## src/rtl/comp_sum_8_bits.sv

```systemverilog
// Registered ripple-carry adder for two unsigned ASCII-width operands.
// One-cycle latency, one result per valid input, no backpressure.
module comp_sum_8_bits #(
   parameter int OPERAND_W = 7
) (
   input  logic                 clk,
   input  logic                 rst_n,
   input  logic                 Cin,
   input  logic [OPERAND_W-1:0] num_A,
   input  logic [OPERAND_W-1:0] num_B,
   input  logic                 in_valid,
   output logic [OPERAND_W:0]   num_sum,
   output logic                 Cout,
   output logic                 out_valid
);

   logic [OPERAND_W-1:0] sum_bits;
   logic                 carry;
   logic [OPERAND_W:0]   sum_next;

   // Carry ripples cell by cell; blocking updates keep the chain acyclic.
   always_comb begin
      sum_bits = '0;
      carry    = Cin;
      for (int i = 0; i < OPERAND_W; i++) begin
         sum_bits[i] = num_A[i] ^ num_B[i] ^ carry;
         carry       = (num_A[i] & num_B[i]) |
                       (carry & (num_A[i] ^ num_B[i]));
      end
      sum_next = {carry, sum_bits};
   end

   always_ff @(posedge clk or negedge rst_n) begin
      if (!rst_n) begin
         num_sum   <= '0;
         out_valid <= 1'b0;
      end else begin
         out_valid <= in_valid;
         if (in_valid)
            num_sum <= sum_next;
      end
   end

   // Carry-out is the stored MSB, so it can never disagree with num_sum.
   assign Cout = num_sum[OPERAND_W];

endmodule

```

## config.mk

```make
export PLATFORM = asap7
export DESIGN_NAME = comp_sum_8_bits
export DESIGN_NICKNAME = d
export VERILOG_FILES = /design/src/rtl/comp_sum_8_bits.sv
export SDC_FILE = /design/constraint.sdc
export NUM_CORES = 1
export LEC_CHECK = 0
export ABC_AREA = 1
export BUFFER_PORTS_ARGS = -buffer_cell BUFx2_ASAP7_75t_R
export CORE_AREA = 1.5 1.5 6.1 6.3
export CORNER = BC
export CTS_CLUSTER_SIZE = 30
export DETAILED_ROUTE_END_ITERATION = 7
export DIE_AREA = 0 0 7.6 7.8
export MAX_ROUTING_LAYER = M5
export PLACE_DENSITY = 0.88
export SYNTH_ARGS = -nofsm -noshare
export SYNTH_HDL_FRONTEND = slang
export SYNTH_SLANG_ARGS = --single-unit
```

## constraint.sdc

```tcl
# times in ps, capacitances in fF
create_clock -name clk -period 280 [get_ports clk]
set_input_delay 0 -clock clk [delete_from_list [all_inputs] [get_ports clk]]
set_output_delay 0 -clock clk [all_outputs]
set_load 3 [all_outputs]
```

# Word-level counts from Yosys, hierarchy flattened
# Index checks and enable logic that the tools add are counted.
dict set report op_classes {
  n_bitwise 35
}
# op n
set ops {}
lappend ops {{$and 1x1->1} 14}
lappend ops {{$xor 1x1->1} 14}
lappend ops {{$or 1x1->1} 7}
dict set report totals {
  register_bits 9
  in_bits 18
  out_inout_bits 10
  elab_cells 37
}

# Logic depth before layout (Yosys ltp)
# Gate-level depths: netlist (run 1).
dict set report logic_depth {
  ltp_word 15
  depth_mapped 16
  ltp_nobuf 16
}

# Least setup slack after synthesis (run 1)
# OpenSTA, ideal clock, no wires.
dict set report synth_path {
  kind {input to register}
  startpoint {in num_A[0]}
  endpoint {reg num_sum[6]}
  setup_time_ps 14.9
  arrival_time_ps 220.0
  t_required_ps 265.1
  setup_slack_ps 45.1
  path_stages 16
  path_buffers 0
  path_cell_list {FAx1 > INVx1 > FAx1 > INVx1 > FAx1 > INVx1 > FAx1 > INVx1 > FAx1 > INVx1 > FAx1 > INVx1 > FAx1 > INVx1 > NAND2x1 > NAND2x2}
}
dict set report synth_via {
  elab_chain_len 14
  word_cells_on_any_way 15
  classes_between {bitwise (15)}
}
# element line
set synth_lines {}
lappend synth_lines {{start: declaration} 9} ;# input logic [OPERAND_W-1:0] num_A,
lappend synth_lines {{$xor 1x1->1} 28} ;# (carry & (num_A[i] ^ num_B[i]));
lappend synth_lines {{$and 1x1->1} 28}
lappend synth_lines {{$or 1x1->1 *} 27} ;# carry = (num_A[i] & num_B[i]) |
lappend synth_lines {{$and 1x1->1 *} 28}
lappend synth_lines {{$or 1x1->1 *} 27}
lappend synth_lines {{$and 1x1->1 *} 28}
lappend synth_lines {{$or 1x1->1 *} 27}
lappend synth_lines {{$and 1x1->1 *} 28}
lappend synth_lines {{$or 1x1->1 *} 27}
lappend synth_lines {{$and 1x1->1 *} 28}
lappend synth_lines {{$or 1x1->1 *} 27}
lappend synth_lines {{$and 1x1->1 *} 28}
lappend synth_lines {{$or 1x1->1 *} 27}
lappend synth_lines {{$xor 1x1->1 *} 26} ;# sum_bits[i] = num_A[i] ^ num_B[i] ^ carry;
lappend synth_lines {{end signal: assignment} 40} ;# num_sum <= sum_next;
lappend synth_lines {{end: declaration} 12} ;# output logic [OPERAND_W:0] num_sum,
# Mark *: on every way between the ends. The rest lies on a longest branch, timed or not.
# A chain may end at the register's enable or synchronous reset.

# Worst setup path in the final report (run 1)
# Ends and elaborated chain as after synthesis.

==> results.py, run 1 <==
metrics = {
    "grt": {
        "grt_overflow": 0,
        "grt.total_usage_pct": 5.02,
        "grt_max_degree": 11,
        "grt_pass1_vias": 670,
        "grt_pass1_wl_um": 281,
    },
    "sta": {
        "worstMarginPinSlew_ps": 73.2,
        "finalCriticalPeriod_ps": 232,
        "max_freq_ghz": 4.31,
        "rsz0062_at_grt": "no",
        "fin_crit_sh_pct": 82.9,
        "fin_skew_ps": 0,
        "drv_slew": 0,
        "setup_viol": 0,
        "max-slew-margin-rel_pct": 77.1,
        "tns_ps": 0,
        "hold_violations": 0,
    },
    "placement": {
        "gp_congestion": 0.513,
        "dp_hpwl_um": 145,
        "numPortBuffers": 27,
    },
    "hold_path": {
        "worstHoldPathType": "in -> async",
    },
    "synth": {
        "synth-simple-area-share_pct": 31.1,
        "yosys.area.top_type_share_pct": 35.0,
        "synth_comb_area_leader": "simple AND/OR/NAND/NOR gates",
        "synth-seq-area-share_pct": 35.0,
        "yosys-top-cells-area": "DFFASRHQNx1, NAND2x2, FAx1, INVx1, NAND2x1",
        "avgSynthCellArea_um2": 0.145,
        "synth_compound_area_share_pct": 0,
        "synth.distinct_cells": 10,
        "synth_seq_cells": 9,
        "synth_fa_ha_area_share_pct": 14.7,
        "synth_warnings": 1,
        "synthXorXnorAreaFrac_pct": 0,
        "postSynthCellCount": 67,
        "synth_area_um2": 9.74,
        "synth_top_area_cell": "DFFASRHQNx1",
    },
    "cells_and_area": {
        "drive_above_1_share_pct": 50.9,
        "diodes": 0,
        "final_nets": 134,
        "syn_to_final_growth_pct": 36.5,
        "utilization_pct": 63.9,
    },
    "job": {
        "cap_viol_max_count": 0,
    },
    "route": {
        "dr_total_vias": 601,
        "dr.first_iter.drc_count": 11,
        "drc": 0,
        "viasPerCell": 4.23,
        "maxUsedRoutingLayer": "M5",
        "ant_nets": 0,
        "m2_length_um": 54,
        "dr.pass1.iters": 2,
        "wl_m3_um": 78,
        "routed_wirelength_um": 161,
        "wl_per_cell_um": 1.13,
        "m4_length_um": 9,
    },
    "worst_setup_path": {
        "cp_max_fo": 1,
        "r2r-end": "num_sum[7]",
        "reg2reg_slack_ps": 196,
        "start_kind": "input port",
        "cp_data_required_time_ps": 295,
        "crit_type": "in -> reg",
        "rr_startpoint": "num_sum[7]",
        "reg2regPathDepth": 3,
        "end_kind": "flip-flop",
        "crit_arrival_ps": 247,
    },
    "floorplanning": {
        "num_rows": 17,
        "die_area_um2": 59.3,
        "coreArea_um2": 20.8,
        "die_h_um": 7.80,
        "initial_core_util_pct": 46.8,
        "die_x_um": 7.60,
        "io_pins": 28,
    },
    "clock_tree": {
        "cts_post_setup_buffers_inserted": 0,
        "cts_made_buffers": 3,
        "insertion_delay_ps": 29,
        "clkTransAtPathRegs_ps": 13,
        "ctsLongestPathBuffers": 2,
        "cts_tree": "built",
        "root_buffer": "BUFx2",
        "cts-htree-levels": 1,
        "cts.sinks": 9,
    },
    "power_and_ir_drop": {
        "leakagePower_nw": 6.99,
        "power_density_mw_per_mm2": 12600,
        "power_w": 0.000168,
        "vdd_drop_max_mv": 2.99,
    },
    "outcome": {
        "status": "finished, final reports clean",
    },
}
[power breakdown]
part	internal (W)	switching (W)	total, W
Sequential	0.0000501	0.00000291	0.0000530
Combinational	0.0000307	0.0000478	0.0000785
Clock	0.0000189	0.0000175	0.0000364
Total	0.0000996	0.0000683	0.000168
[repair_timing]
action	CTS	global route
hold endpoints to repair	10	0
hold buffers	4	0
endpoints found under the setup margin	0	0
resized for setup	0	0
[area by class of cell]
cell class | count | area, µm²
repair buffers | 31 | 2.26
clock buffers | 4 | 0.292
flip-flops and latches | 9 | 3.41
multi-input cells | 31 | 4.46
fillers | 102 | 7.52
tie cells | 9 | 0.394
well taps | 34 | 0.991
inverters | 24 | 1.49
[cells by family (layout without fill, tap and decap cells)]
| logic type | after synthesis | in the layout |
|---|---|---|
| fa+ha+maj | 7 | 7 |
| buf+inv | 26 | 59 |
| flops | 9 | 9 |
| simple gates | 24 | 24 |
| other cells | 1 | 9 |
[cells in the mapped netlist]
library cell and instances:
BUFx12f 1, FAx1 7, NAND2x1 8, NAND2x2 16, BUFx2 1, TIEHIx1 1, CKINVDCx16 1, INVx2 3
DFFASRHQNx1 9, INVx1 20
[per-stage QoR]
step,cells,cell area [µm²],hold WS [ps],setup slack [ps]
2_1_floorplan,75,10.1,-16.9,45.1
3_3_place_gp,134,12.7,5.14,21.3
3_5_place_dp,134,12.7,5.03,16.3
4_1_cts,142,13.3,2.76,45.9
5_1_grt,142,13.3,2.04,37.4
6_report,142,13.3,2.48,47.7
[critical path, cell delays in order]
cell	delay [ps]
BUFx2	13
FAx1	16
INVx1	12
FAx1	16
INVx1	12
FAx1	17
INVx1	12
FAx1	16
INVx1	12
FAx1	17
INVx1	12
FAx1	17
INVx1	12
FAx1	30
INVx1	11
NAND2x1	10
NAND2x2	11
[worst max path at each step]
stage | end | startpoint | depth (start not counted) | slack (ps)
floorplan | num_sum[6] | num_A[0] | 16 | 45
global placement | num_sum[6] | num_A[0] | 17 | 21
detailed placement | num_sum[6] | num_A[0] | 17 | 16
CTS | num_sum[6] | num_A[0] | 17 | 46
global route | num_sum[6] | num_A[0] | 17 | 37
finish | num_sum[6] | num_A[0] | 17 | 48
[layout by cell type, fill, tap and decap left out]
cell type / count
BUFx2: 35
INVx2: 3
INVx1: 20
CKINVDCx16: 1
NAND2x1: 8
DFFASRHQNx1: 9
FAx1: 7
NAND2x2: 16
TIEHIx1: 9
[routing by layer]
| metal | track usage [%] | up-vias |
|---|---|---|
| M7 | - | - |
| M6 | - | 0 |
| M5 | 3.33 | 0 |
| M4 | 1.17 | 19 |
| M3 | 7.63 | 37 |
| M2 | 6.92 | 313 |
| M1 | - | 232 |
[flip-flops by register name, indices dropped and copies added, names as in the netlist]
| register | count |
|---|---|
| num_sum | 8 |
| out_valid | 1 |
Note: power is estimated with default switching activity, not from simulation.
==> run 2: changes to the inputs <==
--- a/config.mk
+++ b/config.mk
@@ -7,13 +7,13 @@
 export LEC_CHECK = 0
 export ABC_AREA = 1
 export BUFFER_PORTS_ARGS = -buffer_cell BUFx2_ASAP7_75t_R
-export CORE_AREA = 1.5 1.5 6.1 6.3
+export CORE_AREA = 1.5 1.5 6.4 6.6
 export CORNER = BC
 export CTS_CLUSTER_SIZE = 30
 export DETAILED_ROUTE_END_ITERATION = 7
-export DIE_AREA = 0 0 7.6 7.8
+export DIE_AREA = 0 0 7.9 8.1
 export MAX_ROUTING_LAYER = M5
-export PLACE_DENSITY = 0.88
+export PLACE_DENSITY = 0.83
 export SYNTH_ARGS = -nofsm -noshare
 export SYNTH_HDL_FRONTEND = slang
 export SYNTH_SLANG_ARGS = --single-unit
==> constraint.sdc (replaced) <==
# times in ps, capacitances in fF
create_clock -name clk -period 210 [get_ports clk]
set_input_delay 0 -clock clk [delete_from_list [all_inputs] [get_ports clk]]
set_output_delay 0 -clock clk [all_outputs]
set_load 3 [all_outputs]
==> run 2 against run 1 <==
  * Cell count increased by 1.4%
  * Clock skew did not move
  * The run now ends with setup timing unresolved
  * Combinational power grew 35%
  * Core utilization fell by 6.6 points
  * Routed wire length up 7.5%
  * Critical endpoint unchanged
  * Global-route usage rose by 0.091 points
  * Non-clock buffer count is the same
==> results.py, run 2 (synthesized netlist as in run 1, its figures left out) <==
metrics = {
    "outcome": {
        "status": "finished with violations",
        "violations": "setup timing",
    },
    "power_and_ir_drop": {
        "leakagePower_nw": 7.19,
        "power.internal_w": 0.000134,
        "vdd_drop_max_mv": 4.90,
        "pwr-share-clk_pct": 21.6,
        "power_density_mw_per_mm2": 16700,
        "switchingPower_w": 0.0000912,
        "sequentialPowerShare_pct": 31.4,
        "combPwrFrac_pct": 47.0,
        "power_w": 0.000225,
        "swShare_pct": 40.5,
    },
    "floorplanning": {
        "die_h_um": 8.10,
        "die_x_um": 7.90,
        "die_area_um2": 64.0,
        "num_rows": 18,
        "initial_core_util_pct": 41.2,
        "io_pins": 28,
        "coreArea_um2": 23.6,
    },
    "worst_setup_path": {
        "crit_type": "in -> reg",
        "rr_startpoint": "num_sum[2]",
        "cp_data_required_time_ps": 225,
        "crit_arrival_ps": 248,
        "cp_max_fo": 1,
        "reg2regPathDepth": 3,
        "end_kind": "flip-flop",
        "reg2reg_slack_ps": 126,
        "start_kind": "input port",
        "r2r-end": "num_sum[2]",
    },
    "clock_tree": {
        "cts.sinks": 9,
        "clkTransAtPathRegs_ps": 14,
        "cts_made_buffers": 3,
        "root_buffer": "BUFx2",
        "cts-htree-levels": 1,
        "cts_tree": "built",
        "ctsLongestPathBuffers": 2,
        "cts_post_setup_buffers_inserted": 0,
        "insertion_delay_ps": 29,
    },
    "grt": {
        "grt_overflow": 0,
        "grt_pass1_vias": 690,
        "grt_max_degree": 11,
        "grt.total_usage_pct": 5.11,
        "grt_pass1_wl_um": 303,
    },
    "hold_path": {
        "hold_end": "num_sum[0]",
        "whs_path_depth": 5,
        "min_from": "Cin",
        "worstHoldPathType": "in -> reg",
    },
    "cells_and_area": {
        "max_flop_register": "num_sum",
        "regArea_um2": 3.41,
        "largest_register_ffs": 8,
        "multi_input_comb_area_um2": 4.46,
        "top_regs": "num_sum: 8 flops, out_valid: 1 flops",
        "diodes": 0,
        "drive_above_1_share_pct": 50.9,
        "fill_cells": 134,
        "final_nets": 134,
        "utilization_pct": 57.2,
        "final_common_cell": "BUFx2",
        "syn_to_final_growth_pct": 38.8,
        "fin_area_um2": 13.5,
        "layout_common_cells": "BUFx2, INVx1, NAND2x2, DFFASRHQNx1, TIEHIx1",
    },
    "placement": {
        "gp_congestion": 0.521,
        "numPortBuffers": 27,
        "post_dp_cell_area_um2": 12.8,
        "dp_hpwl_um": 148,
    },
    "route": {
        "drc": 0,
        "m4_length_um": 18,
        "ant_nets": 0,
        "dr.first_iter.drc_count": 15,
        "wl_m3_um": 77,
        "m2_length_um": 59,
        "viasPerCell": 4.19,
        "dr.pass1.iters": 2,
        "dr_total_vias": 603,
        "wl_per_cell_um": 1.20,
        "routed_wirelength_um": 173,
    },
    "sta": {
        "drv_slew": 0,
        "setup_viol": 1,
        "fin_skew_ps": 0,
        "fin_ws_ps": -22.9,
        "hold_violations": 0,
        "finalCriticalPeriod_ps": 233,
        "max-slew-margin-rel_pct": 77.8,
        "worstMarginPinSlew_ps": 71.0,
        "fin_crit_sh_pct": 111,
        "max_freq_ghz": 4.29,
        "rsz0062_at_grt": "yes",
    },
    "job": {
        "cap_viol_max_count": 0,
    },
}
-- run 2: metrics by stage --
stage / std cells / setup TNS (ps) / setup slack (ps) / hold WS [ps]
2_1_floorplan: 75 / -27.0 / -24.9 / -16.9
3_3_place_gp: 136 / -105 / -53.6 / 5.05
3_5_place_dp: 136 / -122 / -59.7 / 4.84
4_1_cts: 144 / -28.5 / -26.4 / 0.681
5_1_grt: 144 / -52.5 / -38.5 / 0.879
6_report: 144 / -22.9 / -22.9 / 0.854
-- run 2: worst max-delay path by stage --
stage,slack (ps),from,cells past startpoint,to
finish,-23,num_A[0],17,num_sum[6]
global route,-39,num_A[0],17,num_sum[6]
CTS,-26,num_A[0],17,num_sum[6]
detailed placement,-60,num_A[0],17,num_sum[6]
global placement,-54,num_A[0],17,num_sum[6]
floorplan,-25,num_A[0],16,num_sum[6]
-- run 2: power groups by stage --
| stage | logic, W | clock network, W | registers, W |
|---|---|---|---|
| finish | 0.000106 | 0.0000486 | 0.0000707 |
| global route | 0.000111 | 0.0000520 | 0.0000710 |
| CTS | 0.000107 | 0.0000486 | 0.0000706 |
| detailed placement | 0.000104 | 0 | 0.0000718 |
| global placement | 0.000103 | 0 | 0.0000717 |
| floorplan | 0.0000780 | 0 | 0.0000715 |
-- run 2: cell type report --
type	count	area share (%)
Multi-Input combinational cell	31	33.0
Sequential cell	9	25.2
Timing Repair Buffer	31	17.9
Inverter	24	11.0
Tap cell	36	7.77
Tie cell	9	2.91
Clock buffer	4	2.16
-- run 2: metal layers --
| layer | part of all wire, % | GRT usage, % |
|---|---|---|
| M2 | 34 | 7.56 |
| M3 | 45 | 6.73 |
| M4 | 10 | 1.73 |
| M5 | 10 | 3.59 |
| M6 | 0 | - |
| M7 | 0 | - |
-- run 2: what timing repair did --
item,in CTS,in global routing
endpoints found under the setup margin,2,3
gates resized for setup,7,0
hold buffers,4,0
pin swaps,1,2
endpoints found under the hold margin,10,0
-- run 2: critical path, stage by stage --
cell     delay [ps]
BUFx6f           10
FAx1             15
INVx1            12
FAx1             17
INVx1            12
FAx1             17
INVx1            12
FAx1             16
INVx1            12
FAx1             16
INVx1            12
FAx1             19
INVx1            13
FAx1             30
INVx1            11
NAND2x1          10
NAND2x2          11
==> run 3: changes to the inputs <==
==> config.mk (replaced) <==
export PLATFORM = asap7
export DESIGN_NAME = comp_sum_8_bits
export DESIGN_NICKNAME = d
export VERILOG_FILES = /design/src/rtl/comp_sum_8_bits.sv
export SDC_FILE = /design/constraint.sdc
export NUM_CORES = 1
export LEC_CHECK = 0
export ABC_AREA = 1
export CORE_AREA = 1.5 1.5 5.9 6.1
export CORNER = BC
export CTS_CLUSTER_SIZE = 30
export DETAILED_ROUTE_END_ITERATION = 7
export DIE_AREA = 0 0 7.4 7.6
export DONT_BUFFER_PORTS = 1
export MAX_ROUTING_LAYER = M5
export PLACE_DENSITY = 0.83
export SYNTH_ARGS = -nofsm -noshare
export SYNTH_HDL_FRONTEND = slang
export SYNTH_SLANG_ARGS = --single-unit
export TNS_END_PERCENT = 50
==> run 3 against run 2 <==
  * The flow still finishes with violations (setup timing)
  * Highest routed layer unchanged
  * Power shrank 2.4%
  * Die area is 12% lower
  * Fmax up 6.7%
  * Routed wire length decreased by 5.2%
  * Non-clock buffer count down 4
  * Clock-buffer cell count unchanged
  * Clock power about the same
==> results.py, run 3 (synthesized netlist as in run 1, its figures left out) <==
metrics = {
    "cells_and_area": {
        "layout_common_cells": "BUFx2, INVx1, NAND2x2, DFFASRHQNx1, TIEHIx1",
        "multi_input_comb_area_um2": 4.46,
        "largest_register_ffs": 8,
        "diodes": 0,
        "utilization_pct": 68.5,
        "max_flop_register": "num_sum",
        "regArea_um2": 3.41,
        "syn_to_final_growth_pct": 32.9,
        "final_nets": 130,
        "drive_above_1_share_pct": 49.0,
        "fill_cells": 102,
        "fin_area_um2": 12.9,
        "final_common_cell": "BUFx2",
        "top_regs": "num_sum: 8 flops, out_valid: 1 flops",
    },
    "worst_setup_path": {
        "path_cells": "FAx1 -> INVx1 -> FAx1 -> INVx1 -> FAx1 -> INVx1 -> FAx1 -> INVx1 -> FAx1 -> INVx1 -> FAx1 -> INVx1 -> FAx1 -> INVx1 -> NAND2x1 -> NAND2x2",
        "crit_family": "adder cells",
        "reg2regPathDepth": 4,
        "crit_arrival_ps": 233,
        "crit_path_max_incr_delay_ps": 31,
        "rr_startpoint": "num_sum[2]",
        "r2r-end": "num_sum[2]",
        "start_kind": "input port",
        "end_kind": "flip-flop",
        "cp_data_required_time_ps": 225,
        "cp_num_buf_inv": 7,
        "crit_type": "in -> reg",
        "slowest_stage": "FAx1",
        "reg2reg_slack_ps": 104,
        "crit_start": "num_A[0]",
        "cp_max_fo": 1,
    },
    "power_and_ir_drop": {
        "leakagePower_nw": 7.04,
        "power_density_mw_per_mm2": 17000,
        "power_w": 0.000220,
        "vdd_drop_max_mv": 5.01,
    },
    "placement": {
        "dp_hpwl_um": 125,
        "numPortBuffers": 0,
        "gp_congestion": 0.532,
        "post_dp_cell_area_um2": 10.7,
    },
    "grt": {
        "grt.total_usage_pct": 5.47,
        "grt_overflow": 0,
        "grt_max_degree": 10,
        "grt_pass1_wl_um": 278,
        "grt_pass1_vias": 643,
    },
    "sta": {
        "tns_ps": -8.37,
        "setup_viol": 1,
        "rsz0062_at_grt": "yes",
        "worstMarginPinSlew_ps": 62.6,
        "max-slew-margin-rel_pct": 80.4,
        "drv_slew": 0,
        "fin_skew_ps": 0,
        "fin_ws_ps": -8.37,
        "fin_crit_sh_pct": 104,
        "finalCriticalPeriod_ps": 218,
        "hold_violations": 0,
        "max_freq_ghz": 4.58,
    },
    "floorplanning": {
        "die_area_um2": 56.2,
        "num_rows": 16,
        "die_h_um": 7.60,
        "initial_core_util_pct": 51.5,
        "coreArea_um2": 18.9,
        "io_pins": 28,
        "die_x_um": 7.40,
    },
    "route": {
        "m2_length_um": 42,
        "maxUsedRoutingLayer": "M5",
        "m4_length_um": 24,
        "ant_nets": 0,
        "wl_m3_um": 81,
        "dr_total_vias": 579,
        "dr.first_iter.drc_count": 18,
        "wl_per_cell_um": 1.21,
        "viasPerCell": 4.26,
        "routed_wirelength_um": 164,
        "dr.pass1.iters": 2,
        "drc": 0,
    },
    "clock_tree": {
        "insertion_delay_ps": 29,
        "cts-htree-levels": 1,
        "cts_tree": "built",
        "cts_post_setup_buffers_inserted": 0,
        "ctsLongestPathBuffers": 2,
        "root_buffer": "BUFx2",
        "clkTransAtPathRegs_ps": 13,
        "cts_made_buffers": 3,
        "cts_resized": 0,
        "cts.sinks": 9,
    },
    "outcome": {
        "violations": "setup timing",
        "status": "finished with violations",
    },
    "hold_path": {
        "whs_path_depth": 5,
        "min_from": "num_B[5]",
        "worstHoldPathType": "in -> reg",
        "hold_end": "num_sum[5]",
    },
    "job": {
        "cap_viol_max_count": 0,
    },
}
[run 3: cell type report]
class	count	area share (%)
inverter	24	11.5
tie	9	3.04
tap	32	7.21
sequential	9	26.4
clock buffer	4	2.25
timing repair buffer	27	15.2
multi-input combinational	31	34.5
[run 3: stage by stage]
stage	cells	hold slack [ps]	worst slack, ps
6_report	136	0.532	-8.37
4_1_cts	136	0.436	-11.8
3_3_place_gp	105	-16.7	-33.7
3_5_place_dp	105	-16.7	-41.1
5_1_grt	136	1.07	-20.4
2_1_floorplan	75	-16.9	-24.9
[run 3: what timing repair did]
item,in CTS,in global routing
setup endpoints to repair,1,1
hold buffers,27,0
endpoints found under the hold margin,18,0
[run 3: worst max-delay path by stage]
| stage | end | slack, ps | cells past startpoint |
|---|---|---|---|
| 2_1_floorplan | num_sum[6] | -25 | 16 |
| 3_3_place_gp | num_sum[6] | -34 | 16 |
| 3_5_place_dp | num_sum[6] | -41 | 16 |
| 4_1_cts | num_sum[6] | -12 | 16 |
| 5_1_grt | num_sum[6] | -20 | 16 |
| 6_report | num_sum[6] | -8 | 16 |
[run 3: tightest hold or removal path: cells and delay by family]
kind	cells	cell delay (ps)
simple gates	2	11
fa+ha+maj	1	10
buf+inv	2	19
[run 3: per-layer routing]
metal  global-route usage (%)  vias to the layer above
M1                          -                      224
M3                       8.77                       42
M2                       6.26                      295
M4                       3.03                       18
M6                          -                        0
M7                          -                        -
M5                       2.53                        0
[run 3: report_power, final]
group | switching (W) | internal, W
combinational | 0.0000593 | 0.0000412
sequential | 0.00000380 | 0.0000667
clock | 0.0000235 | 0.0000252
total | 0.0000866 | 0.000133
